This design was run with a modified .lib file in place of the original IHP SG13G2 PDK's. Gate delays, capacitances and power were changed (see the excerpt below), so these are not the results of the original IHP SG13G2. The PDK's .lef, .gds and wire RC files are unchanged.

===== src/rtl/axi4_lite_pkg.sv =====
// Shared AXI4-Lite definitions: response codes, channel FSM state types and a
// constant-width helper used to size register-bank decode fields.
package axi4_lite_pkg;

  localparam logic [1:0] RESP_OKAY   = 2'b00;
  localparam logic [1:0] RESP_EXOKAY = 2'b01;
  localparam logic [1:0] RESP_SLVERR = 2'b10;
  localparam logic [1:0] RESP_DECERR = 2'b11;

  typedef enum logic {W_IDLE, W_RESP} wr_state_t;
  typedef enum logic {R_IDLE, R_DATA} rd_state_t;

  // Smallest n with 2**n >= value; constant-evaluable for parameter math.
  function automatic int clog2(input int value);
    int result;
    result = 0;
    while ((1 << result) < value) result++;
    return result;
  endfunction

endpackage


===== src/rtl/axi4_lite_regbank.sv =====
// Word register storage with byte-strobe writes; read-only words are not stored
// and are sourced from i_reg_in on the read path (they show as zero on o_reg_out).
module axi4_lite_regbank
  import axi4_lite_pkg::*;
#(
  parameter int                    DATA_WIDTH = 32,
  parameter int                    NUM_REGS   = 16,
  parameter logic [NUM_REGS-1:0]   RO_MASK    = '0,
  parameter logic [DATA_WIDTH-1:0] REG_RESET  = '0,
  localparam int                   IDX_W      = clog2(NUM_REGS)
) (
  input  logic                           i_clk,
  input  logic                           i_rst,
  input  logic                           i_wr_en,
  input  logic [IDX_W-1:0]               i_wr_idx,
  input  logic [DATA_WIDTH-1:0]          i_wr_data,
  input  logic [DATA_WIDTH/8-1:0]        i_wr_strb,
  input  logic [IDX_W-1:0]               i_rd_idx,
  output logic [DATA_WIDTH-1:0]          o_rd_data,
  input  logic [NUM_REGS*DATA_WIDTH-1:0] i_reg_in,
  output logic [NUM_REGS*DATA_WIDTH-1:0] o_reg_out
);

  logic [DATA_WIDTH-1:0] w_rd_words [NUM_REGS];

  for (genvar gi = 0; gi < NUM_REGS; gi++) begin : g_word
    if (RO_MASK[gi]) begin : g_ro
      assign o_reg_out[gi*DATA_WIDTH +: DATA_WIDTH] = '0;
      assign w_rd_words[gi] = i_reg_in[gi*DATA_WIDTH +: DATA_WIDTH];
    end else begin : g_rw
      logic [DATA_WIDTH-1:0] r_word;
      logic                  w_unused_reg_in;

      // NOTE: this storage is reset on purpose: software expects every writable
      // word to read back REG_RESET, so it cannot be left as an unreset RAM.
      always_ff @(posedge i_clk) begin
        if (i_rst) begin
          r_word <= REG_RESET;
        end else if (i_wr_en && (i_wr_idx == IDX_W'(gi))) begin
          for (int b = 0; b < DATA_WIDTH/8; b++) begin
            if (i_wr_strb[b]) r_word[b*8 +: 8] <= i_wr_data[b*8 +: 8];
          end
        end
      end

      assign o_reg_out[gi*DATA_WIDTH +: DATA_WIDTH] = r_word;
      assign w_rd_words[gi]  = r_word;
      assign w_unused_reg_in = ^i_reg_in[gi*DATA_WIDTH +: DATA_WIDTH];
    end
  end

  assign o_rd_data = w_rd_words[i_rd_idx];

endmodule


===== src/rtl/axi4_lite_regfile_slave.sv =====
// AXI4-Lite slave front end: independent AW/W capture, write/read channel FSMs
// and address/permission decode in front of axi4_lite_regbank.
module axi4_lite_regfile_slave
  import axi4_lite_pkg::*;
#(
  parameter int                    ADDR_WIDTH = 32,
  parameter int                    DATA_WIDTH = 32,
  parameter int                    NUM_REGS   = 16,
  parameter logic [NUM_REGS-1:0]   RO_MASK    = '0,
  parameter logic [DATA_WIDTH-1:0] REG_RESET  = '0
) (
  input  logic                           ACLK,
  input  logic                           ARESET,
  input  logic [ADDR_WIDTH-1:0]          AWADDR,
  input  logic                           AWVALID,
  output logic                           AWREADY,
  input  logic [DATA_WIDTH-1:0]          WDATA,
  input  logic [DATA_WIDTH/8-1:0]        WSTRB,
  input  logic                           WVALID,
  output logic                           WREADY,
  output logic [1:0]                     BRESP,
  output logic                           BVALID,
  input  logic                           BREADY,
  input  logic [ADDR_WIDTH-1:0]          ARADDR,
  input  logic                           ARVALID,
  output logic                           ARREADY,
  output logic [DATA_WIDTH-1:0]          RDATA,
  output logic [1:0]                     RRESP,
  output logic                           RVALID,
  input  logic                           RREADY,
  output logic [NUM_REGS*DATA_WIDTH-1:0] REG_OUT,
  input  logic [NUM_REGS*DATA_WIDTH-1:0] REG_IN
);

  localparam int LSB   = clog2(DATA_WIDTH/8);
  localparam int IDX_W = clog2(NUM_REGS);

  function automatic logic [1:0] decode_resp(input logic [ADDR_WIDTH-1:0] addr,
                                             input logic is_write);
    if (addr[ADDR_WIDTH-1:LSB+IDX_W] != '0) return RESP_DECERR;
    if (is_write && RO_MASK[addr[LSB +: IDX_W]]) return RESP_SLVERR;
    return RESP_OKAY;
  endfunction

  wr_state_t r_wstate, w_wstate_nxt;
  rd_state_t r_rstate, w_rstate_nxt;

  logic                    r_in_reset;
  logic                    r_aw_held, r_w_held;
  logic [ADDR_WIDTH-1:0]   r_awaddr;
  logic [DATA_WIDTH-1:0]   r_wdata;
  logic [DATA_WIDTH/8-1:0] r_wstrb;
  logic [1:0]              r_bresp, r_rresp;
  logic [DATA_WIDTH-1:0]   r_rdata;

  logic                    w_aw_hs, w_w_hs, w_ar_hs, w_wr_fire, w_wr_en;
  logic [ADDR_WIDTH-1:0]   w_wr_addr;
  logic [DATA_WIDTH-1:0]   w_wr_data, w_bank_rdata;
  logic [DATA_WIDTH/8-1:0] w_wr_strb;
  logic [1:0]              w_wr_resp, w_rd_resp;
  logic                    w_unused_lsbs;

  // READYs come only from registered state so no input reaches them combinationally;
  // r_in_reset keeps them low for every cycle ARESET is held.
  assign AWREADY = (r_wstate == W_IDLE) && !r_aw_held && !r_in_reset;
  assign WREADY  = (r_wstate == W_IDLE) && !r_w_held  && !r_in_reset;
  assign ARREADY = (r_rstate == R_IDLE) && !r_in_reset;

  assign w_aw_hs   = AWVALID && AWREADY;
  assign w_w_hs    = WVALID  && WREADY;
  assign w_ar_hs   = ARVALID && ARREADY;
  assign w_wr_addr = r_aw_held ? r_awaddr : AWADDR;
  assign w_wr_data = r_w_held  ? r_wdata  : WDATA;
  assign w_wr_strb = r_w_held  ? r_wstrb  : WSTRB;
  assign w_wr_fire = (r_wstate == W_IDLE) && (r_aw_held || w_aw_hs) && (r_w_held || w_w_hs);
  assign w_wr_resp = decode_resp(w_wr_addr, 1'b1);
  assign w_wr_en   = w_wr_fire && (w_wr_resp == RESP_OKAY);
  assign w_rd_resp = decode_resp(ARADDR, 1'b0);
  assign w_unused_lsbs = ^{w_wr_addr[LSB-1:0], ARADDR[LSB-1:0]};

  // NOTE: all clocked state uses non-blocking assignments so every flop samples
  // pre-edge values, independent of process evaluation order.
  always_ff @(posedge ACLK) begin
    if (ARESET) begin
      r_in_reset <= 1'b1;
      r_wstate   <= W_IDLE;
      r_rstate   <= R_IDLE;
    end else begin
      r_in_reset <= 1'b0;
      r_wstate   <= w_wstate_nxt;
      r_rstate   <= w_rstate_nxt;
    end
  end

  // NOTE: next-state defaults come first so no path leaves a variable unassigned
  // (which would infer a latch).
  always_comb begin
    w_wstate_nxt = r_wstate;
    w_rstate_nxt = r_rstate;
    case (r_wstate)
      W_IDLE:  if (w_wr_fire) w_wstate_nxt = W_RESP;
      W_RESP:  if (BREADY)    w_wstate_nxt = W_IDLE;
      default: w_wstate_nxt = W_IDLE;
    endcase
    case (r_rstate)
      R_IDLE:  if (w_ar_hs) w_rstate_nxt = R_DATA;
      R_DATA:  if (RREADY)  w_rstate_nxt = R_IDLE;
      default: w_rstate_nxt = R_IDLE;
    endcase
  end

  always_ff @(posedge ACLK) begin
    if (ARESET) begin
      r_aw_held <= 1'b0;
      r_w_held  <= 1'b0;
      r_bresp   <= RESP_OKAY;
    end else if (w_wr_fire) begin
      r_aw_held <= 1'b0;
      r_w_held  <= 1'b0;
      r_bresp   <= w_wr_resp;
    end else begin
      if (w_aw_hs) r_aw_held <= 1'b1;
      if (w_w_hs)  r_w_held  <= 1'b1;
    end
  end

  // Payload holding registers are only consulted while their held flag is set.
  always_ff @(posedge ACLK) begin
    if (w_aw_hs) r_awaddr <= AWADDR;
    if (w_w_hs) begin
      r_wdata <= WDATA;
      r_wstrb <= WSTRB;
    end
  end

  always_ff @(posedge ACLK) begin
    if (ARESET) begin
      r_rdata <= '0;
      r_rresp <= RESP_OKAY;
    end else if (w_ar_hs) begin
      r_rresp <= w_rd_resp;
      r_rdata <= (w_rd_resp == RESP_DECERR) ? '0 : w_bank_rdata;
    end
  end

  assign BVALID = (r_wstate == W_RESP);
  assign BRESP  = r_bresp;
  assign RVALID = (r_rstate == R_DATA);
  assign RDATA  = r_rdata;
  assign RRESP  = r_rresp;

  axi4_lite_regbank #(
    .DATA_WIDTH (DATA_WIDTH),
    .NUM_REGS   (NUM_REGS),
    .RO_MASK    (RO_MASK),
    .REG_RESET  (REG_RESET)
  ) u_regbank (
    .i_clk     (ACLK),
    .i_rst     (ARESET),
    .i_wr_en   (w_wr_en),
    .i_wr_idx  (w_wr_addr[LSB +: IDX_W]),
    .i_wr_data (w_wr_data),
    .i_wr_strb (w_wr_strb),
    .i_rd_idx  (ARADDR[LSB +: IDX_W]),
    .o_rd_data (w_bank_rdata),
    .i_reg_in  (REG_IN),
    .o_reg_out (REG_OUT)
  );

endmodule


===== config.mk =====
export PLATFORM = ihp-sg13g2
export DESIGN_NAME = axi4_lite_regfile_slave
export DESIGN_NICKNAME = d
export VERILOG_FILES = /design/src/rtl/axi4_lite_pkg.sv /design/src/rtl/axi4_lite_regbank.sv /design/src/rtl/axi4_lite_regfile_slave.sv
export SDC_FILE = /design/constraint.sdc
export NUM_CORES = 1
export LEC_CHECK = 0
export BUFFER_PORTS_ARGS = -buffer_cell sg13g2_buf_2
export CAP_MARGIN = 40
export CORE_AREA = 18 18 387 390
export CTS_CLUSTER_DIAMETER = 60
export DETAILED_ROUTE_END_ITERATION = 10
export DIE_AREA = 0 0 405 408
export HOLD_SLACK_MARGIN = 0.02
export LIB_FILES = /design/modified/sg13g2_stdcell_typ_1p20V_25C.lib
export PLACE_DENSITY = 0.72
export SETUP_SLACK_MARGIN = 0.02
export SLEW_MARGIN = 30
export SYNTH_ARGS = -nofsm -noshare
export SYNTH_HDL_FRONTEND = slang
export SYNTH_SLANG_ARGS = --single-unit

===== constraint.sdc =====
create_clock -name ACLK -period 1.8 [get_ports ACLK]
set_clock_uncertainty 0.15 [all_clocks]
set_input_delay 0.18 -clock ACLK [delete_from_list [all_inputs] [get_ports ACLK]]
set_output_delay 0.18 -clock ACLK [all_outputs]
set_load 0.005 [all_outputs]

===== ihp-sg13g2_excerpts/config.mk =====
# Excerpt of ihp-sg13g2/config.mk
# The design's config.mk overrides what is set with ?=.
export DONT_USE_CELLS += \
sg13g2_lgcp_1 \
sg13g2_sighold \
sg13g2_slgcp_1 \
sg13g2_dfrbp_2
export IO_PLACER_V ?= Metal2
export IO_PLACER_H ?= Metal3
export CORE_MARGIN ?= 17.5
export PLACE_DENSITY ?= 0.65
export MIN_ROUTING_LAYER    ?= Metal2
export MAX_ROUTING_LAYER    ?= Metal5

===== ihp-sg13g2_excerpts/tech.lef =====
# Excerpt of ihp-sg13g2/lef/sg13g2_tech.lef
LAYER Metal1
  TYPE ROUTING ;
  DIRECTION HORIZONTAL ;
  PITCH 0.42 ;
  WIDTH 0.16 ;
END Metal1
LAYER Metal2
  TYPE ROUTING ;
  DIRECTION VERTICAL ;
  PITCH 0.48 ;
  WIDTH 0.20 ;
END Metal2
LAYER Metal3
  TYPE ROUTING ;
  DIRECTION HORIZONTAL ;
  PITCH 0.42 ;
  WIDTH 0.20 ;
END Metal3
LAYER Metal4
  TYPE ROUTING ;
  DIRECTION VERTICAL ;
  PITCH 0.48 ;
  WIDTH 0.20 ;
END Metal4
LAYER Metal5
  TYPE ROUTING ;
  DIRECTION HORIZONTAL ;
  PITCH 0.42 ;
  WIDTH 0.20 ;
END Metal5
# Excerpt of ihp-sg13g2/lef/sg13g2_stdcell.lef
SITE CoreSite
  CLASS CORE ;
  SIZE 0.48 BY 3.78 ;
END CoreSite

===== ihp-sg13g2_excerpts/setRC.tcl =====
# Excerpt of ihp-sg13g2/setRC.tcl
# kohm/um and pF/um, for estimates until the routed wires are extracted.
set_layer_rc -layer Metal2 -resistance 2.53519E-03 -capacitance 1.69121E-04
set_layer_rc -layer Metal3 -resistance 1.54329E-03 -capacitance 1.82832E-04
set_layer_rc -layer Metal4 -resistance 6.31424E-04 -capacitance 1.66454E-04
set_layer_rc -layer Metal5 -resistance 6.84051E-04 -capacitance 8.57431E-05
set_wire_rc -signal -resistance 2.07259E-03 -capacitance 1.73072E-04
set_wire_rc -clock -resistance 2.48603E-03 -capacitance 1.44812E-04

===== ihp-sg13g2_excerpts/modified/cells.lib =====
/* Modified .lib (not the original IHP SG13G2 values) */
/* An excerpt, not the whole library; the values are the modified ones that the flow read. Cells:
   for some kinds of gate, the type with the most instances after synthesis (run 1). Some cells of
   the worst setup path after layout (run 1) are included. Some of that path's arcs have their delay
   table, with only the index points near the path's slews and loads. Of an arc's conditions, only
   those that set its delay on the path are kept. Further tables are examples, with their first few
   index points only. Other cells, attributes and tables are omitted. */
/* /design/modified/sg13g2_stdcell_typ_1p20V_25C.lib (modified) */
library (sg13g2_stdcell_typ_1p20V_25C) {
  delay_model : table_lookup;
  capacitive_load_unit (1,pf);
  leakage_power_unit : "1pW";
  time_unit : "1ns";
  voltage_unit : "1V";
  input_threshold_pct_fall : 50;
  input_threshold_pct_rise : 50;
  nom_voltage : 1.2;
  output_threshold_pct_fall : 50;
  output_threshold_pct_rise : 50;
  slew_lower_threshold_pct_fall : 20;
  slew_lower_threshold_pct_rise : 20;
  slew_upper_threshold_pct_fall : 80;
  slew_upper_threshold_pct_rise : 80;
  power_lut_template (POWER_7x7ds1) {
    variable_1 : input_transition_time;
    variable_2 : total_output_net_capacitance;
  }
  lu_table_template (TIMING_DELAY_7x7ds1) {
    variable_1 : input_net_transition;
    variable_2 : total_output_net_capacitance;
  }
  power_lut_template (passive_POWER_7x1ds1) {
    variable_1 : input_transition_time;
  }
  cell (sg13g2_a21oi_1) {
    area : 9.072;
    cell_leakage_power : 93.8711;
    pin (Y) {
      direction : "output";
      function : "!((A1*A2)+B1)";
      max_capacitance : 0.3;
      timing () {
        related_pin : "A1";
        timing_sense : negative_unate;
        timing_type : combinational;
        cell_rise (TIMING_DELAY_7x7ds1) {
          index_1 ("0.0186, 0.0966, 0.174");
          index_2 ("0.001, 0.0234, 0.039");
          values ( \
            "0.064267, 0.244823, 0.368168", \
            "0.0995275, 0.289292, 0.413218", \
            "0.118829, 0.326679, 0.452182" \
          );
        }
      }
    }
    pin (A1) {
      direction : "input";
      capacitance : 0.00334545;
    }
    pin (A2) {
      direction : "input";
      capacitance : 0.00338493;
    }
    pin (B1) {
      direction : "input";
      capacitance : 0.0031949;
    }
  }
  cell (sg13g2_and2_1) {
    area : 9.072;
    cell_leakage_power : 71.5572;
    pin (X) {
      direction : "output";
      function : "(A*B)";
      max_capacitance : 0.3;
    }
    pin (A) {
      direction : "input";
      capacitance : 0.00320363;
    }
    pin (B) {
      direction : "input";
      capacitance : 0.00319551;
    }
  }
  cell (sg13g2_and4_1) {
    area : 14.5152;
    pin (X) {
      direction : "output";
      function : "(A*B*C*D)";
      max_capacitance : 0.3;
      timing () {
        related_pin : "D";
        timing_sense : positive_unate;
        timing_type : combinational;
        cell_rise (TIMING_DELAY_7x7ds1) {
          index_1 ("0.0966, 0.174, 0.3294");
          index_2 ("0.001, 0.0234");
          values ( \
            "0.192762, 0.288475", \
            "0.216369, 0.313285", \
            "0.252663, 0.352697" \
          );
        }
      }
    }
    pin (A) {
      direction : "input";
      capacitance : 0.00298591;
    }
    pin (B) {
      direction : "input";
      capacitance : 0.0031447;
    }
    pin (C) {
      direction : "input";
      capacitance : 0.0031389;
    }
    pin (D) {
      direction : "input";
      capacitance : 0.00314893;
    }
  }
  cell (sg13g2_buf_1) {
    area : 7.2576;
    cell_leakage_power : 59.5712;
    pin (X) {
      direction : "output";
      function : "A";
      max_capacitance : 0.3;
    }
    pin (A) {
      direction : "input";
      capacitance : 0.00282924;
    }
  }
  cell (sg13g2_buf_8) {
    area : 23.5872;
    pin (X) {
      direction : "output";
      function : "A";
      max_capacitance : 2.4;
      timing () {
        related_pin : "A";
        timing_sense : positive_unate;
        timing_type : combinational;
        cell_rise (TIMING_DELAY_7x7ds1) {
          index_1 ("0.0186, 0.0966");
          index_2 ("0.001, 0.1872");
          values ( \
            "0.0575465, 0.132572", \
            "0.0964889, 0.172726" \
          );
        }
      }
    }
    pin (A) {
      direction : "input";
      capacitance : 0.0107072;
    }
  }
  cell (sg13g2_dfrbpq_1) {
    area : 48.9888;
    cell_leakage_power : 245.048;
    pin (Q) {
      direction : "output";
      function : "IQ";
      max_capacitance : 0.3;
    }
    pin (CLK) {
      direction : "input";
      capacitance : 0.00390525;
      internal_power () {
        rise_power (passive_POWER_7x1ds1) {
          index_1 ("0.0186, 0.0966, 0.174");
          values ( \
            "0.0107154, 0.0103407, 0.0103663" \
          );
        }
      }
    }
    pin (D) {
      direction : "input";
      capacitance : 0.00200166;
    }
    pin (RESET_B) {
      direction : "input";
      capacitance : 0.00717219;
    }
    ff (IQ,IQN) {
      clear : "RESET_B'";
      clocked_on : "CLK";
      next_state : "D";
    }
  }
  cell (sg13g2_dfrbpq_2) {
    area : 50.8032;
    pin (Q) {
      direction : "output";
      function : "IQ";
      max_capacitance : 0.6;
      timing () {
        related_pin : "CLK";
        timing_sense : non_unate;
        timing_type : rising_edge;
        cell_fall (TIMING_DELAY_7x7ds1) {
          index_1 ("0.0186, 0.0966");
          index_2 ("0.001, 0.0468");
          values ( \
            "0.206827, 0.28417", \
            "0.253423, 0.330676" \
          );
        }
      }
    }
    pin (CLK) {
      direction : "input";
      capacitance : 0.00391847;
    }
    pin (D) {
      direction : "input";
      capacitance : 0.00200682;
    }
    pin (RESET_B) {
      direction : "input";
      capacitance : 0.00723432;
    }
    ff (IQ,IQN) {
      clear : "RESET_B'";
      clocked_on : "CLK";
      next_state : "D";
    }
  }
  cell (sg13g2_inv_1) {
    area : 5.4432;
    cell_leakage_power : 40.9521;
    pin (Y) {
      direction : "output";
      function : "!(A)";
      max_capacitance : 0.3;
      timing () {
        related_pin : "A";
        timing_sense : negative_unate;
        timing_type : combinational;
        cell_rise (TIMING_DELAY_7x7ds1) {
          index_1 ("0.0186, 0.0966, 0.174");
          index_2 ("0.001, 0.0234");
          values ( \
            "0.020976, 0.0865948", \
            "0.0406301, 0.129927", \
            "0.0504485, 0.164251" \
          );
        }
      }
    }
    pin (A) {
      direction : "input";
      capacitance : 0.00283878;
    }
  }
  cell (sg13g2_mux2_1) {
    area : 18.144;
    cell_leakage_power : 157.657;
    pin (X) {
      direction : "output";
      function : "(!S*A0)+(S*A1)";
      max_capacitance : 0.3;
      timing () {
        related_pin : "S";
        timing_sense : negative_unate;
        timing_type : combinational;
        when : "(A0 * !A1)";
        cell_rise (TIMING_DELAY_7x7ds1) {
          index_1 ("0.0186, 0.0966, 0.174");
          index_2 ("0.001, 0.0234, 0.039");
          values ( \
            "0.117873, 0.1885, 0.233057", \
            "0.15184, 0.222573, 0.267144", \
            "0.172964, 0.243671, 0.288161" \
          );
        }
      }
      internal_power () {
        related_pin : "S";
        rise_power (POWER_7x7ds1) {
          index_1 ("0.0186, 0.0966");
          index_2 ("0.001, 0.0234, 0.039");
          values ( \
            "0.00907677, 0.00945737, 0.00948487", \
            "0.00898543, 0.00934673, 0.00940513" \
          );
        }
      }
    }
    pin (A0) {
      direction : "input";
      capacitance : 0.00305861;
    }
    pin (A1) {
      direction : "input";
      capacitance : 0.00317307;
    }
    pin (S) {
      direction : "input";
      capacitance : 0.00555534;
    }
  }
  cell (sg13g2_nand2_1) {
    area : 7.2576;
    cell_leakage_power : 31.6858;
    pin (Y) {
      direction : "output";
      function : "!(A*B)";
      max_capacitance : 0.3;
    }
    pin (A) {
      direction : "input";
      capacitance : 0.00354969;
    }
    pin (B) {
      direction : "input";
      capacitance : 0.00366309;
    }
  }
  cell (sg13g2_nand4_1) {
    area : 10.8864;
    pin (Y) {
      direction : "output";
      function : "!(A*B*C*D)";
      max_capacitance : 0.3;
      timing () {
        related_pin : "A";
        timing_sense : negative_unate;
        timing_type : combinational;
        cell_fall (TIMING_DELAY_7x7ds1) {
          index_1 ("0.0186, 0.0966");
          index_2 ("0.001, 0.0234, 0.039");
          values ( \
            "0.0537137, 0.222037, 0.337192", \
            "0.0782868, 0.253331, 0.368917" \
          );
        }
      }
    }
    pin (A) {
      direction : "input";
      capacitance : 0.00353137;
    }
    pin (B) {
      direction : "input";
      capacitance : 0.00370272;
    }
    pin (C) {
      direction : "input";
      capacitance : 0.00372576;
    }
    pin (D) {
      direction : "input";
      capacitance : 0.00368919;
    }
  }
  cell (sg13g2_nor2b_1) {
    area : 9.072;
    cell_leakage_power : 85.9703;
    pin (Y) {
      direction : "output";
      function : "!(A+!B_N)";
      max_capacitance : 0.3;
      internal_power () {
        related_pin : "B_N";
        rise_power (POWER_7x7ds1) {
          index_1 ("0.0186, 0.0966");
          index_2 ("0.001, 0.0234");
          values ( \
            "0.00266316, 0.00276525", \
            "0.00260235, 0.00273303" \
          );
        }
      }
    }
    pin (A) {
      direction : "input";
      capacitance : 0.003362;
    }
    pin (B_N) {
      direction : "input";
      capacitance : 0.00260582;
    }
  }
  cell (sg13g2_nor4_2) {
    area : 21.7728;
    pin (Y) {
      direction : "output";
      function : "!(A+B+C+D)";
      max_capacitance : 0.6;
      timing () {
        related_pin : "A";
        timing_sense : negative_unate;
        timing_type : combinational;
        cell_rise (TIMING_DELAY_7x7ds1) {
          index_1 ("0.0186, 0.0966");
          index_2 ("0.001, 0.0468");
          values ( \
            "0.126773, 0.44017", \
            "0.155792, 0.469817" \
          );
        }
      }
    }
    pin (A) {
      direction : "input";
      capacitance : 0.00662271;
    }
    pin (B) {
      direction : "input";
      capacitance : 0.00657473;
    }
    pin (C) {
      direction : "input";
      capacitance : 0.00652287;
    }
    pin (D) {
      direction : "input";
      capacitance : 0.00636407;
    }
  }
  cell (sg13g2_o21ai_1) {
    area : 9.072;
    cell_leakage_power : 54.4552;
    pin (Y) {
      direction : "output";
      function : "!((A1+A2)*B1)";
      max_capacitance : 0.3;
      timing () {
        related_pin : "A1";
        timing_sense : negative_unate;
        timing_type : combinational;
        cell_rise (TIMING_DELAY_7x7ds1) {
          index_1 ("0.0186, 0.0966");
          index_2 ("0.001, 0.0234, 0.039");
          values ( \
            "0.0795414, 0.266116, 0.393871", \
            "0.113464, 0.304678, 0.43277" \
          );
        }
      }
    }
    pin (A1) {
      direction : "input";
      capacitance : 0.00337155;
    }
    pin (A2) {
      direction : "input";
      capacitance : 0.0033406;
    }
    pin (B1) {
      direction : "input";
      capacitance : 0.00320963;
    }
  }
  cell (sg13g2_or2_1) {
    area : 9.072;
    cell_leakage_power : 64.3412;
    pin (X) {
      direction : "output";
      function : "(A+B)";
      max_capacitance : 0.3;
      timing () {
        related_pin : "A";
        timing_sense : positive_unate;
        timing_type : combinational;
        cell_rise (TIMING_DELAY_7x7ds1) {
          index_1 ("0.0186, 0.0966");
          index_2 ("0.001, 0.0234, 0.039");
          values ( \
            "0.0834227, 0.181065, 0.245346", \
            "0.138425, 0.236841, 0.301201" \
          );
        }
      }
    }
    pin (A) {
      direction : "input";
      capacitance : 0.00271563;
    }
    pin (B) {
      direction : "input";
      capacitance : 0.00252683;
    }
  }
  cell (sg13g2_tiehi) {
    area : 7.2576;
    cell_leakage_power : 27.8717;
    pin (L_HI) {
      direction : "output";
      function : "1";
    }
  }
}

# results with the modified .lib
After elaboration in Yosys (flattened, before gate mapping)
Memory sizes are Yosys's and may differ from the RTL's.
Cells that the tools add are included.
Cells by class
  magnitude comparators: 2
  eq/ne operators: 16
  multiplexer cells: 25
  bitwise logic cells: 3
  reduce and logical (&&, ||, !) cells: 101
Operators with widths (count)
  2-to-1 mux 32 bit: 5
  binary-select mux 32 bit (select 4 bit): 1
  AND reduction 2 bit: 64
  nonzero test 26 bit: 2
  equality test 4 bit, second input constant: 8
  logical AND 1 bit: 27
  equality test 4 x 3 -> 1 bit, second input constant: 4
  2-to-1 mux 2 bit: 6
  2-to-1 mux 1 bit: 10
  equality test 4 x 2 -> 1 bit, second input constant: 2
  >= comparator 5 bit, second input constant: 1
  less-than comparator 4 x 5 -> 1 bit, second input constant: 1
  inverter 4 -> 5 bit: 1
  equality test 4 x 1 -> 1 bit, second input constant: 1
  logical NOT 4 bit: 1
  2-to-1 mux 4 bit: 1
  case mux 1 bit (2 select lines): 2
  logical NOT 1 bit: 3
  equality test 2 bit, second input constant: 1
  logical NOT 2 bit: 1
  logical OR 1 bit: 2
  inverter 1 bit: 2
  OR reduction 2 bit: 1
Storage, ports and cells
  register bits: 621
  memory bits (read-only): 16
  input port bits: 619
  output and inout port bits: 553
  word-level logic and storage cells: 223
  memories: 1
Memories
  (no name shown): words 16, width 1, rd ports 1, clocked after Yosys merged registers in 0, wr ports 0, RTL line axi4_lite_regfile_slave.sv:41  | if (is_write && RO_MASK[addr[LSB +: IDX_W]]) return RESP_SLVERR;

Depth between registers and ports, before layout
Gate-level depths: netlist (run 1).
  depth in word-level cells: 11
  gate-level depth with buffers: 10
  mapped depth without buffers: 5

By module
Synthesis (run 1) repeated with hierarchy kept, for this count alone.
Unflattened totals
  cells, all modules: 3152
  area total of the unflattened synthesis: 59887.3 sq um
Modules (own cells, without submodules)
  axi4_lite_regbank: instances 1, cells an instance 2751, area each 50789.9 sq um, sequential area each 25082.3 sq um
  axi4_lite_regfile_slave: instances 1, cells an instance 401, area each 9097.4 sq um, sequential area each 5143.8 sq um

Worst setup path before layout (run 1)
No wires, ideal clock.
  kind: reg-to-reg
  start: register r_in_reset
  end: register u_regbank.g_word[3].g_rw.r_word[2]
  library setup time: 0.153 ns
  arrival time: 1.480 ns
  required time: 1.497 ns
  slack: 0.017 ns
  cell stages (with the launch flop): 10
  path buffers: 4
  clock period less this slack: 1.783 ns
  cells stage by stage: dfrbpq_1 -> buf_8 -> nand2b_1 -> a221oi_1 -> buf_4 -> nor2b_2 -> buf_8 -> and4_1 -> buf_4 -> mux2_1
Between the ends
  word-level cells in the longest chain between the ends: 9
  elaborated cells between the ends (all ways): 12
  those cells by class: reduce/logical (12)
Ends and longest elaborated chain
  from (decl): RTL line axi4_lite_regfile_slave.sv:48  | logic r_in_reset;
  from (signal assigned): RTL line axi4_lite_regfile_slave.sv:85  | r_in_reset <= 1'b1;
  from (signal assigned): RTL line axi4_lite_regfile_slave.sv:89  | r_in_reset <= 1'b0;
  logical NOT 1 bit *: RTL line axi4_lite_regfile_slave.sv:65, axi4_lite_regfile_slave.sv:66
  logical AND 1 bit: RTL line axi4_lite_regfile_slave.sv:65  | assign AWREADY = (r_wstate == W_IDLE) && !r_aw_held && !r_in_reset;
  logical AND 1 bit: RTL line axi4_lite_regfile_slave.sv:69  | assign w_aw_hs = AWVALID && AWREADY;
  logical OR 1 bit: RTL line axi4_lite_regfile_slave.sv:75  | assign w_wr_fire = (r_wstate == W_IDLE) && (r_aw_held || w_aw_hs) && (r_w_held || w_w_hs);
  logical AND 1 bit: RTL line axi4_lite_regfile_slave.sv:75
  logical AND 1 bit *: RTL line axi4_lite_regfile_slave.sv:75
  logical AND 1 bit *: RTL line axi4_lite_regfile_slave.sv:77  | assign w_wr_en = w_wr_fire && (w_wr_resp == RESP_OKAY);
  logical AND 1 bit *: RTL line axi4_lite_regbank.sv:39  | end else if (i_wr_en && (i_wr_idx == IDX_W'(gi))) begin
  AND reduction 2 bit (no source line) *
  to (signal, indexed assignment): RTL line axi4_lite_regbank.sv:41  | if (i_wr_strb[b]) r_word[b*8 +: 8] <= i_wr_data[b*8 +: 8];
  to (decl): RTL line axi4_lite_regbank.sv:31  | logic [DATA_WIDTH-1:0] r_word;
Every way passes the cells marked *; elsewhere a longest branch is shown, timed or not.
A chain may end at the register's enable or synchronous reset.

Worst setup path after layout (run 1)
  start: register r_awaddr[9]
  end: register u_regbank.g_word[4].g_rw.r_word[4]
Between the ends
  word-level cells in the longest chain between the ends: 8
Ends and longest elaborated chain
  from (decl): RTL line axi4_lite_regfile_slave.sv:50  | logic [ADDR_WIDTH-1:0] r_awaddr;
  from (signal assigned): RTL line axi4_lite_regfile_slave.sv:129  | if (w_aw_hs) r_awaddr <= AWADDR;
  2-to-1 mux 32 bit: RTL line axi4_lite_regfile_slave.sv:72  | assign w_wr_addr = r_aw_held ? r_awaddr : AWADDR;
  nonzero test 26 bit: RTL line axi4_lite_regfile_slave.sv:40  | if (addr[ADDR_WIDTH-1:LSB+IDX_W] != '0) return RESP_DECERR;
  2-to-1 mux 1 bit: RTL line axi4_lite_regfile_slave.sv:40
  2-to-1 mux 2 bit: RTL line axi4_lite_regfile_slave.sv:41
  logical NOT 2 bit: RTL line axi4_lite_regfile_slave.sv:77
  logical AND 1 bit: RTL line axi4_lite_regfile_slave.sv:77
  logical AND 1 bit: RTL line axi4_lite_regbank.sv:39
  AND reduction 2 bit (no source line)
  to (signal, indexed assignment): RTL line axi4_lite_regbank.sv:41
  to (decl): RTL line axi4_lite_regbank.sv:31
No other way between the ends.

The excerpt's cells in the synthesized netlist (run 1)
Instances and area
  dfrbpq_1: count 617, total area 30226.1 sq um
  mux2_1: count 581, total area 10541.7 sq um
  nor2b_1: count 514, total area 4663.0 sq um
  buf_1: count 185, total area 1342.7 sq um
  nand2_1: count 70, total area 508.0 sq um
  nand4_1: count 63, total area 685.8 sq um
  a21oi_1: count 37, total area 335.7 sq um
  inv_1: count 37, total area 201.4 sq um
  and2_1: count 18, total area 163.3 sq um
  buf_8: count 12, total area 283.0 sq um
  o21ai_1: count 7, total area 63.5 sq um
  and4_1: count 5, total area 72.6 sq um
  or2_1: count 2, total area 18.1 sq um
  tiehi: count 1, total area 7.3 sq um
  other types (17): count 349, total area 8288.7 sq um
  total: count 2498, total area 57400.8 sq um

Worst setup path after layout (run 1), arc by arc
Extracted parasitics: loads include the wires, and delays are computed at the effective capacitance, not at the whole load.
Start of the path
  kind: reg-to-reg
  clock arrival at the launching flip-flop: 0.3867 ns
Arcs
  dfrbpq_2: timing arc CLK to Q, transitions rise to fall, wire delay to the input 0.0000 ns, input slew 0.0275 ns, fanout 2, output load 0.0171 pF, arc delay 0.2392 ns, output arrival 0.6260 ns
  nor4_2: timing arc A to Y, transitions fall to rise, wire delay to the input 0.0003 ns, input slew 0.0484 ns, fanout 1, output load 0.0076 pF, arc delay 0.1832 ns, output arrival 0.8095 ns
  and4_1: timing arc D to X, transitions rise to rise, wire delay to the input 0.0001 ns, input slew 0.1437 ns, fanout 1, output load 0.0064 pF, arc delay 0.2302 ns, output arrival 1.0398 ns
  mux2_1: timing arc A0 to X, transitions rise to rise, wire delay to the input 0.0001 ns, input slew 0.0596 ns, fanout 1, output load 0.0120 pF, arc delay 0.1329 ns, output arrival 1.1727 ns
  buf_8: timing arc A to X, transitions rise to rise, wire delay to the input 0.0001 ns, input slew 0.0662 ns, fanout 5, output load 0.0895 pF, arc delay 0.1148 ns, output arrival 1.2876 ns
  buf_16: timing arc A to X, transitions rise to rise, wire delay to the input 0.0038 ns, input slew 0.0596 ns, fanout 2, output load 0.0313 pF, arc delay 0.0842 ns, output arrival 1.3755 ns
  buf_16: timing arc A to X, transitions rise to rise, wire delay to the input 0.0008 ns, input slew 0.0241 ns, fanout 7, output load 0.0550 pF, arc delay 0.0712 ns, output arrival 1.4474 ns
  buf_8: timing arc A to X, transitions rise to rise, wire delay to the input 0.0009 ns, input slew 0.0279 ns, fanout 4, output load 0.0205 pF, arc delay 0.0700 ns, output arrival 1.5183 ns
  nand4_1: timing arc A to Y, transitions rise to fall, wire delay to the input 0.0001 ns, input slew 0.0244 ns, fanout 1, output load 0.0104 pF, arc delay 0.1263 ns, output arrival 1.6447 ns
  buf_4: timing arc A to X, transitions fall to fall, wire delay to the input 0.0002 ns, input slew 0.1371 ns, fanout 8, output load 0.0837 pF, arc delay 0.1750 ns, output arrival 1.8199 ns
  mux2_1: timing arc S to X, transitions fall to rise, wire delay to the input 0.0039 ns, input slew 0.0838 ns, fanout 1, output load 0.0048 pF, arc delay 0.1582 ns, output arrival 1.9820 ns
At the end point
  arrival time: 1.9821 ns
  required time: 1.8872 ns
  slack: -0.0949 ns

# results with the modified .lib
==> impl_metrics.env, run 1 <==
export IMPL_yosys_warnings=1
export IMPL_fin_cells=4192
export IMPL_wl_metal3_um=85900
export IMPL_worstMarginPinSlew_ns=0.431
export IMPL_rsz0062_at_grt="true"
export IMPL_violations="max-fanout violations, negative setup slack"
export IMPL_leakage_uw=2.12
export IMPL_clk_latency_ns=0.39
export IMPL_fin_nets=4762
export IMPL_vias=23527
export IMPL_worst_path_max_fanout=8
export IMPL_fin_crit_ns=1.89
export IMPL_area_growth_pct=37.0
export IMPL_cts_sinks=617
export IMPL_dp_slack_ns=-0.455
export IMPL_top_layer="Metal5"
export IMPL_drt_wirelength_per_cell_um=38.5
export IMPL_reg2reg_slack_ns=-0.09
export IMPL_place_area_um2=70600
export IMPL_power_density_nw_per_um2=405
export IMPL_cts_buffer_depth=3
export IMPL_critPathKind="reg2reg"
export IMPL_fin_ws_ns=-0.0949
export IMPL_crit_arrival_ns=1.98
export IMPL_fmax_mhz=528
export IMPL_seq_area_frac_synth=0.527
export IMPL_critPathCaptureType="register"
export IMPL_drive_gt1_frac=0.271
export IMPL_wl_metal4_um=2890
export IMPL_vdd_drop_max_mv=14.6
export IMPL_worstHoldStart="ARADDR[3]"
export IMPL_start_kind="register"
export IMPL_cap_violations=0
export IMPL_maxSlewViolCount=0
export IMPL_power_uw=31900
export IMPL_setup_violations=352
export IMPL_syn_inst=2498
export IMPL_drcViolationCount=0
export IMPL_syn_area_um2=57400
export IMPL_fin_crit_sh=1.05
export IMPL_finalHoldViolCount=0
export IMPL_timing_rr_end="u_regbank.g_word[4].g_rw.r_word[4]$_SDFFE_PP0P_"
export IMPL_grt_pass1_wl_um=226000
export IMPL_grt_overflow=0
export IMPL_hold_depth=4
export IMPL_outcome="finished, violations left"
export IMPL_antenna_found_initial=0
export IMPL_initialDrtViolationCount=1201
export IMPL_r2r_start="r_awaddr[9]$_DFFE_PP_"
export IMPL_hp_class="in2reg"
export IMPL_die_area_um2=165000
export IMPL_wl_metal2_um=72400
export IMPL_row_count=98
export IMPL_dieWidth_um=405
export IMPL_nWellTaps=0
export IMPL_synth_distinct_cells=31
export IMPL_avgViaCountPerCell=5.61
export IMPL_ys_ff_latch=617
export IMPL_clockRootBuffer="buf_16"
export IMPL_cts_buffers=105
export IMPL_wl_um=162000
export IMPL_initial_utilization=0.420
export IMPL_crit_start="r_awaddr[9]$_DFFE_PP_"
export IMPL_die_y_um=408
export IMPL_cts_max_level=4
export IMPL_grt_start_max_net_pins=17
export IMPL_place_congestion=0.645
export IMPL_grt_pass1_vias=25307
export IMPL_antenna_left=0
export IMPL_max_slew_margin=0.828
export IMPL_clk_pin_slew_worst_paths_ns=0.03
export IMPL_core_area_um2=137000
export IMPL_track_usage=0.124
export IMPL_reg2reg_depth=10
export IMPL_finalSetupTns_ns=-9.62
export IMPL_final_area_um2=78700
export IMPL_io_buffers=655
export IMPL_drv_fanout=2
export IMPL_cts_tree="done"
export IMPL_ios=1172
export IMPL_required_ns=1.89
export IMPL_hpwl_um=128000
export IMPL_dpl_cell_count=3942
export IMPL_drtPass1Iterations=5
export IMPL_hold_end="RDATA[26]$_SDFFE_PP0P_"
export IMPL_avgSynthCellArea_um2=23.0
cells in the mapped netlist:
cell type / number / area [um2]
a21o_1: 1 / 12.7
a21oi_1: 37 / 336
a221oi_1: 1 / 14.5
a22oi_1: 35 / 380
and2_1: 18 / 163
and3_1: 1 / 12.7
and4_1: 5 / 72.6
buf_1: 185 / 1340
buf_16: 2 / 90.7
buf_2: 46 / 417
buf_4: 54 / 784
buf_8: 12 / 283
dfrbpq_1: 617 / 30200
inv_1: 37 / 201
inv_2: 2 / 14.5
mux2_1: 581 / 10500
mux4_1: 160 / 6100
nand2_1: 70 / 508
nand2b_1: 4 / 36.3
nand3_1: 4 / 36.3
nand3b_1: 3 / 38.1
nand4_1: 63 / 686
nor2_1: 7 / 50.8
nor2_2: 1 / 10.9
nor2b_1: 514 / 4660
nor2b_2: 2 / 25.4
nor3_1: 8 / 72.6
nor4_1: 18 / 196
o21ai_1: 7 / 63.5
or2_1: 2 / 18.1
tiehi: 1 / 7.26
how the worst max path moves through the flow:
stage	to	cells after the start	slack, ns
final	u_regbank.g_word[4].g_rw.r_word[4]$_SDFFE_PP0P_	10	-0.09
after global routing	u_regbank.g_word[10].g_rw.r_word[29]$_SDFFE_PP0P_	9	-0.22
after CTS	u_regbank.g_word[14].g_rw.r_word[3]$_SDFFE_PP0P_	10	-0.11
after detailed placement	u_regbank.g_word[4].g_rw.r_word[4]$_SDFFE_PP0P_	11	-0.46
after global placement	u_regbank.g_word[11].g_rw.r_word[10]$_SDFFE_PP0P_	9	-0.18
after floorplan	u_regbank.g_word[3].g_rw.r_word[2]$_SDFFE_PP0P_	9	0.03
worst max-delay path, cell delays in order, from the launching register on:
cell      delay [ns]
dfrbpq_2        0.24
nor4_2          0.18
and4_1          0.23
mux2_1          0.13
buf_8           0.11
buf_16          0.08
buf_16          0.07
buf_8           0.07
nand4_1         0.13
buf_4           0.18
mux2_1          0.16
report_power, final:
| part | switching [uW] | total (uW) | internal, uW |
|---|---|---|---|
| combinational | 1120 | 1960 | 844 |
| clock | 5740 | 11400 | 5650 |
| sequential | 145 | 18500 | 18400 |
cell type report:
class / count / area (um2)
Antenna cell: 8 / 43.5
Clock buffer: 142 / 5900
Clock inverter: 6 / 72.6
Fill cell: 6888 / 57900
Inverter: 39 / 216
Multi-Input combinational cell: 1542 / 24200
Sequential cell: 617 / 30200
Tie cell: 617 / 4480
Timing Repair Buffer: 1221 / 13500
repair_timing:
| item | in CTS | in global routing |
|---|---|---|
| pin swaps | 41 | 22 |
| resized for setup | 77 | 28 |
| setup buffers | 17 | 8 |
| setup endpoints to repair | 512 | 545 |
| hold buffers | 74 | 0 |
| endpoints found under the hold margin | 71 | 0 |
stage by stage:
step / hold slack [ns] / utilization
after detailed placement: 0.221 / 0.517
after global placement: 0.219 / 0.517
after floorplan: 0.0700 / -
final: 0.132 / 0.576
after CTS: 0.0446 / 0.574
after global routing: 0.0231 / 0.576
sequential cells by signal, indices dropped and copies added (netlist names):
signal	count
BVALID	1
r_aw_held	1
u_regbank.g_word.g_rw.r_word	512
r_awaddr	30
RDATA	32
BRESP	1
RRESP	1
r_wstrb	4
r_in_reset	1
RVALID	1
r_w_held	1
r_wdata	32
placed cells by master (no fill, tap or decap), types with 8 or more instances in the layout:
| cell | count |
|---|---|
| a21oi_1 | 32 |
| a22oi_1 | 35 |
| and2_2 | 13 |
| antennanp | 8 |
| buf_1 | 201 |
| buf_16 | 131 |
| buf_2 | 761 |
| buf_4 | 78 |
| buf_8 | 118 |
| dfrbpq_1 | 614 |
| dlygate4sd3_1 | 74 |
| inv_1 | 37 |
| mux2_1 | 581 |
| mux4_1 | 160 |
| nand2_1 | 68 |
| nand4_1 | 63 |
| nor2b_1 | 513 |
| nor4_1 | 11 |
| tiehi | 617 |
kinds of logic after synthesis:
kind of cell,Yosys count,share of synthesized area
DFF,617,0.527
AOI/OAI and AO/OA,81,0.0140
and+or+nand+nor,720,0.115
muxes,741,0.290
buffers and inverters,338,0.0546
other,1,0.000126
layer usage:
metal   vias up  track usage
Metal1    12157            -
Metal2    10965        0.254
Metal3      394        0.237
Metal4       11      0.00317
Metal5        -     0.000817
(Power assumes the default switching activity.)
==> inputs of run 2 (changes only) <==
--- a/config.mk
+++ b/config.mk
@@ -7,13 +7,13 @@
 export LEC_CHECK = 0
 export BUFFER_PORTS_ARGS = -buffer_cell sg13g2_buf_2
 export CAP_MARGIN = 40
-export CORE_AREA = 18 18 387 390
+export CORE_AREA = 18 18 379 382
 export CTS_CLUSTER_DIAMETER = 60
 export DETAILED_ROUTE_END_ITERATION = 10
-export DIE_AREA = 0 0 405 408
+export DIE_AREA = 0 0 397 400
 export HOLD_SLACK_MARGIN = 0.02
 export LIB_FILES = /design/modified/sg13g2_stdcell_typ_1p20V_25C.lib
-export PLACE_DENSITY = 0.72
+export PLACE_DENSITY = 0.74
 export SETUP_SLACK_MARGIN = 0.02
 export SLEW_MARGIN = 30
 export SYNTH_ARGS = -nofsm -noshare
# results with the modified .lib
==> impl_metrics.env, run 2 (synthesis results as in run 1) <==
export IMPL_initialDrtViolationCount=1361
export IMPL_dp_slack_ns=-0.241
export IMPL_worstMarginPinSlew_ns=0.347
export IMPL_antenna_cells=0
export IMPL_clk_latency_ns=0.39
export IMPL_core_area_um2=131000
export IMPL_max_slew_margin=0.862
export IMPL_antenna_left=0
export IMPL_die_area_um2=159000
export IMPL_vias=24259
export IMPL_ios=1172
export IMPL_cts_max_level=4
export IMPL_cap_violations=0
export IMPL_grt_start_max_net_pins=17
export IMPL_clk_pin_slew_worst_paths_ns=0.03
export IMPL_setup_violations=488
export IMPL_clockRootBuffer="buf_16"
export IMPL_cts_buffers=106
export IMPL_fin_crit_ns=1.93
export IMPL_drcViolationCount=0
export IMPL_cts_buffer_depth=3
export IMPL_track_usage=0.129
export IMPL_start_kind="register"
export IMPL_drive_gt1_frac=0.260
export IMPL_leakage_uw=1.96
export IMPL_wl_um=162000
export IMPL_worst_path_max_fanout=8
export IMPL_maxSlewViolCount=0
export IMPL_drv_fanout=1
export IMPL_layout_common_cells="739 x buf_2, 617 x tiehi, 612 x dfrbpq_1"
export IMPL_slowest_delay_ns=0.23
export IMPL_crit_slowest_cell="dfrbpq_2"
export IMPL_cts_sinks=617
export IMPL_path_delay_family="simple AND/OR/NAND/NOR gates"
export IMPL_outcome="finished, violations left"
export IMPL_nWellTaps=0
export IMPL_swShare=0.222
export IMPL_clkPwrFrac=0.354
export IMPL_grt_overflow=0
export IMPL_row_count=96
export IMPL_regArea_um2=30200
export IMPL_fin_ws_ns=-0.128
export IMPL_rsz0062_at_grt="true"
export IMPL_largest_register_ffs=512
export IMPL_hpwl_um=128000
export IMPL_antenna_found_initial=7
export IMPL_power_share_sequential=0.584
export IMPL_die_y_um=400
export IMPL_fin_nets=4797
export IMPL_power_uw=31700
export IMPL_grt_pass1_vias=25488
export IMPL_largest_register="u_regbank.g_word.g_rw.r_word"
export IMPL_area_growth_pct=37.1
export IMPL_grt_pass1_wl_um=228000
export IMPL_hp_class="in2reg"
export IMPL_finalHoldViolCount=0
export IMPL_crit_chain="nor4_2 -> and4_1 -> mux2_1 -> buf_8 -> buf_16 -> buf_8 -> nand4_1 -> buf_8 -> mux2_1"
export IMPL_violations="max-fanout violations, negative setup slack"
export IMPL_combPwrFrac=0.062
export IMPL_fmax_mhz=519
export IMPL_critPathKind="reg2reg"
export IMPL_critPathBufInv=4
export IMPL_place_area_um2=70700
export IMPL_multi_input_area_um2=24100
export IMPL_initial_utilization=0.439
export IMPL_reg2reg_slack_ns=-0.13
export IMPL_finalSetupTns_ns=-32.93
export IMPL_final_area_um2=78700
export IMPL_layout_commonest_cell="buf_2"
export IMPL_required_ns=1.89
export IMPL_avgViaCountPerCell=5.75
export IMPL_power_density_nw_per_um2=403
export IMPL_drt_wirelength_per_cell_um=38.4
export IMPL_dieWidth_um=397
export IMPL_power_switching_uw=7040
export IMPL_cts_tree="done"
export IMPL_internal_power_uw=24700
export IMPL_io_buffers=655
export IMPL_fin_crit_sh=1.07
export IMPL_place_congestion=0.658
export IMPL_crit_arrival_ns=2.02
export IMPL_critPathCaptureType="register"
export IMPL_fill_cells=6241
export IMPL_drtPass1Iterations=5
export IMPL_cp_common_cell="buf_8"
export IMPL_vdd_drop_max_mv=11.7
[run 2: changes by cell type in the layout (fill, tap and decap cells not counted), moves of 4 or more]
cell           before  now
a21oi_1            32   37
buf_8             118   97
inv_4               5   11
and2_1              5   15
antennanp           8    0
and2_2             13    3
buf_4              78   92
a21oi_2             5    0
buf_2             761  739
buf_1             201  254
dlygate4sd3_1      74   78
[run 2: worst register-to-register path: stages (launching register included)]
cell	delay [ns]
dfrbpq_2	0.23
nor4_2	0.20
and4_1	0.22
mux2_1	0.15
buf_8	0.15
buf_16	0.12
buf_8	0.08
nand4_1	0.18
buf_8	0.16
mux2_1	0.15
[run 2: stage by stage]
step / instances / utilization / hold slack (ns)
after global routing: 4222 / 0.602 / 0.0923
after detailed placement: 3970 / 0.540 / 0.220
after CTS: 4219 / 0.599 / 0.106
final: 4222 / 0.602 / 0.139
after floorplan: 3114 / - / 0.0700
after global placement: 3965 / 0.540 / 0.218
[run 2: area by class of cell]
type	instances	area share
Sequential cell	617	0.384
Clock buffer	138	0.0720
Inverter	39	0.00274
Timing Repair Buffer	1255	0.176
Tie cell	617	0.0569
Clock inverter	14	0.00221
Multi-Input combinational cell	1542	0.306
[run 2: power by group through the flow]
stage	logic [uW]	clock network [uW]	registers [uW]
floorplan	1260	0	18600
global placement	1770	0	18700
detailed placement	1800	0	18700
CTS	1900	11200	18500
global route	2110	11800	18500
finish	1960	11200	18500
[run 2: final timing paths]
path | start | to | cells past startpoint
hold / removal | ARADDR[14] | RRESP[0]$_SDFFE_PP0P_ | 5
setup / recovery | r_awaddr[7]$_DFFE_PP_ | u_regbank.g_word[2].g_rw.r_word[27]$_SDFFE_PP0P_ | 9
hold reg to reg | r_wstrb[3]$_DFFE_PP_ | r_wstrb[3]$_DFFE_PP_ | 1
setup reg to reg | r_awaddr[7]$_DFFE_PP_ | u_regbank.g_word[2].g_rw.r_word[27]$_SDFFE_PP0P_ | 9
[run 2: timing repair]
item | 4_1_cts | 5_1_grt
resized for setup | 49 | 29
endpoints found under the hold margin | 72 | 0
setup endpoints to repair | 512 | 549
setup buffers | 18 | 10
pin swaps | 32 | 36
hold buffers | 79 | 0
[run 2: metal layers]
metal	track usage	vias to the layer above	wire, um
Metal5	0	-	161
Metal4	0.00263	24	4190
Metal3	0.240	623	83600
Metal2	0.277	11378	74000
Metal1	-	12234	-
==> inputs of run 3 (changes only) <==
--- a/config.mk
+++ b/config.mk
@@ -7,15 +7,15 @@
 export LEC_CHECK = 0
 export BUFFER_PORTS_ARGS = -buffer_cell sg13g2_buf_2
 export CAP_MARGIN = 40
-export CORE_AREA = 18 18 379 382
+export CORE_ASPECT_RATIO = 1.2
+export CORE_UTILIZATION = 42
 export CTS_CLUSTER_DIAMETER = 60
 export DETAILED_ROUTE_END_ITERATION = 10
-export DIE_AREA = 0 0 397 400
 export HOLD_SLACK_MARGIN = 0.02
 export LIB_FILES = /design/modified/sg13g2_stdcell_typ_1p20V_25C.lib
-export PLACE_DENSITY = 0.74
+export PLACE_DENSITY = 0.71
 export SETUP_SLACK_MARGIN = 0.02
-export SLEW_MARGIN = 30
+export SLEW_MARGIN = 15
 export SYNTH_ARGS = -nofsm -noshare
 export SYNTH_HDL_FRONTEND = slang
 export SYNTH_SLANG_ARGS = --single-unit
# results with the modified .lib
==> impl_metrics.env, run 3 (synthesis results as in run 1) <==
export IMPL_outcome="finished, violations left"
export IMPL_violations="max-fanout violations, negative setup slack"
export IMPL_antenna_left=0
export IMPL_drtPass1Iterations=5
export IMPL_fin_crit_ns=2.06
export IMPL_largest_register_ffs=512
export IMPL_cap_violations=0
export IMPL_clk_pin_slew_worst_paths_ns=0.03
export IMPL_fin_ws_ns=-0.258
export IMPL_fin_nets=4801
export IMPL_critPathKind="reg2reg"
export IMPL_cts_buffer_depth=3
export IMPL_fin_crit_sh=1.14
export IMPL_clk_latency_ns=0.42
export IMPL_die_area_um2=164000
export IMPL_fmax_mhz=486
export IMPL_worst_path_max_fanout=7
export IMPL_grt_pass1_wl_um=225000
export IMPL_worstMarginPinSlew_ns=0.470
export IMPL_hpwl_um=129000
export IMPL_regArea_um2=30200
export IMPL_core_area_um2=135000
export IMPL_drive_gt1_frac=0.267
export IMPL_largest_register="u_regbank.g_word.g_rw.r_word"
export IMPL_cts_max_level=4
export IMPL_cts_sinks=617
export IMPL_cts_tree="done"
export IMPL_maxSlewViolCount=0
export IMPL_crit_arrival_ns=2.17
export IMPL_layout_common_cells="745 x buf_2, 617 x tiehi, 610 x dfrbpq_1"
export IMPL_power_density_nw_per_um2=399
export IMPL_avgViaCountPerCell=5.73
export IMPL_grt_pass1_vias=24995
export IMPL_drt_wirelength_per_cell_um=38.6
export IMPL_row_count=106
export IMPL_place_congestion=0.628
export IMPL_max_slew_margin=0.813
export IMPL_area_growth_pct=37.8
export IMPL_antenna_cells=0
export IMPL_finalSetupTns_ns=-51.03
export IMPL_required_ns=1.91
export IMPL_finalHoldViolCount=0
export IMPL_drcViolationCount=0
export IMPL_leakage_uw=2.09
export IMPL_drv_fanout=1
export IMPL_layout_commonest_cell="buf_2"
export IMPL_dieWidth_um=372
export IMPL_clockRootBuffer="buf_16"
export IMPL_dp_slack_ns=-0.284
export IMPL_io_buffers=655
export IMPL_power_uw=31600
export IMPL_track_usage=0.124
export IMPL_die_y_um=440
export IMPL_antenna_found_initial=0
export IMPL_vdd_drop_max_mv=19.0
export IMPL_grt_overflow=0
export IMPL_rsz0062_at_grt="true"
export IMPL_fill_cells=6575
export IMPL_ios=1172
export IMPL_hp_class="in2reg"
export IMPL_setup_violations=512
export IMPL_critPathCaptureType="register"
export IMPL_start_kind="register"
export IMPL_cts_buffers=104
export IMPL_multi_input_area_um2=24100
export IMPL_initialDrtViolationCount=1307
export IMPL_initial_utilization=0.425
export IMPL_grt_start_max_net_pins=17
export IMPL_wl_um=163000
export IMPL_nWellTaps=0
export IMPL_vias=24125
## run 3: final cells by class
type | count | share of cell area
Sequential cell | 617 | 0.382
Tie cell | 617 | 0.0566
Timing Repair Buffer | 1261 | 0.181
Inverter | 39 | 0.00273
Multi-Input combinational cell | 1542 | 0.305
Clock inverter | 9 | 0.00161
Clock buffer | 128 | 0.0704
## run 3: where the power goes
part	total (uW)	switching (uW)	internal, uW
Clock	11100	5670	5380
Combinational	1970	1120	850
Sequential	18500	141	18400
Total	31600	6930	24600
## run 3: metrics by stage
step	instance area, um2	instances	hold slack, ns	util
floorplan	61900	3114	0.0700	-
global placement	70500	3944	0.218	0.522
detailed placement	70500	3945	0.221	0.522
CTS	77900	4165	0.103	0.577
global route	79100	4213	0.0232	0.586
finish	79100	4213	0.190	0.586
## run 3: layer usage
| metal | wire [um] | track usage | vias to the layer above |
|---|---|---|---|
| Metal4 | 4280 | 0.00331 | 20 |
| Metal1 | - | - | 12232 |
| Metal3 | 82600 | 0.228 | 596 |
| Metal2 | 75500 | 0.268 | 11277 |
| Metal5 | 339 | 0.000565 | - |
## run 3: final timing paths
check        cells after the start  slack, ns                                               end             startpoint
max                             10      -0.26  u_regbank.g_word[10].g_rw.r_word[7]$_SDFFE_PP0P_     r_in_reset$_DFF_P_
max reg2reg                     10      -0.26  u_regbank.g_word[10].g_rw.r_word[7]$_SDFFE_PP0P_     r_in_reset$_DFF_P_
min                              4       0.19                            RDATA[24]$_SDFFE_PP0P_              ARADDR[3]
min reg2reg                      1       0.23                             r_wdata[20]$_DFFE_PP_  r_wdata[20]$_DFFE_PP_
## run 3: critical path: stages (launching register included)
cell	delay (ns)
dfrbpq_2	0.23
nand2b_1	0.08
a221oi_1	0.28
buf_2	0.18
nor2b_2	0.16
buf_8	0.13
buf_1	0.11
buf_2	0.10
nand4_1	0.14
buf_2	0.17
mux2_1	0.17
## run 3: repair_timing
item / 4_1_cts / 5_1_grt
setup buffers: 10 / 49
hold endpoints to repair: 70 / 1
pin swaps: 57 / 17
hold buffers: 74 / 1
gates resized for setup: 56 / 84
endpoints found under the setup margin: 522 / 571
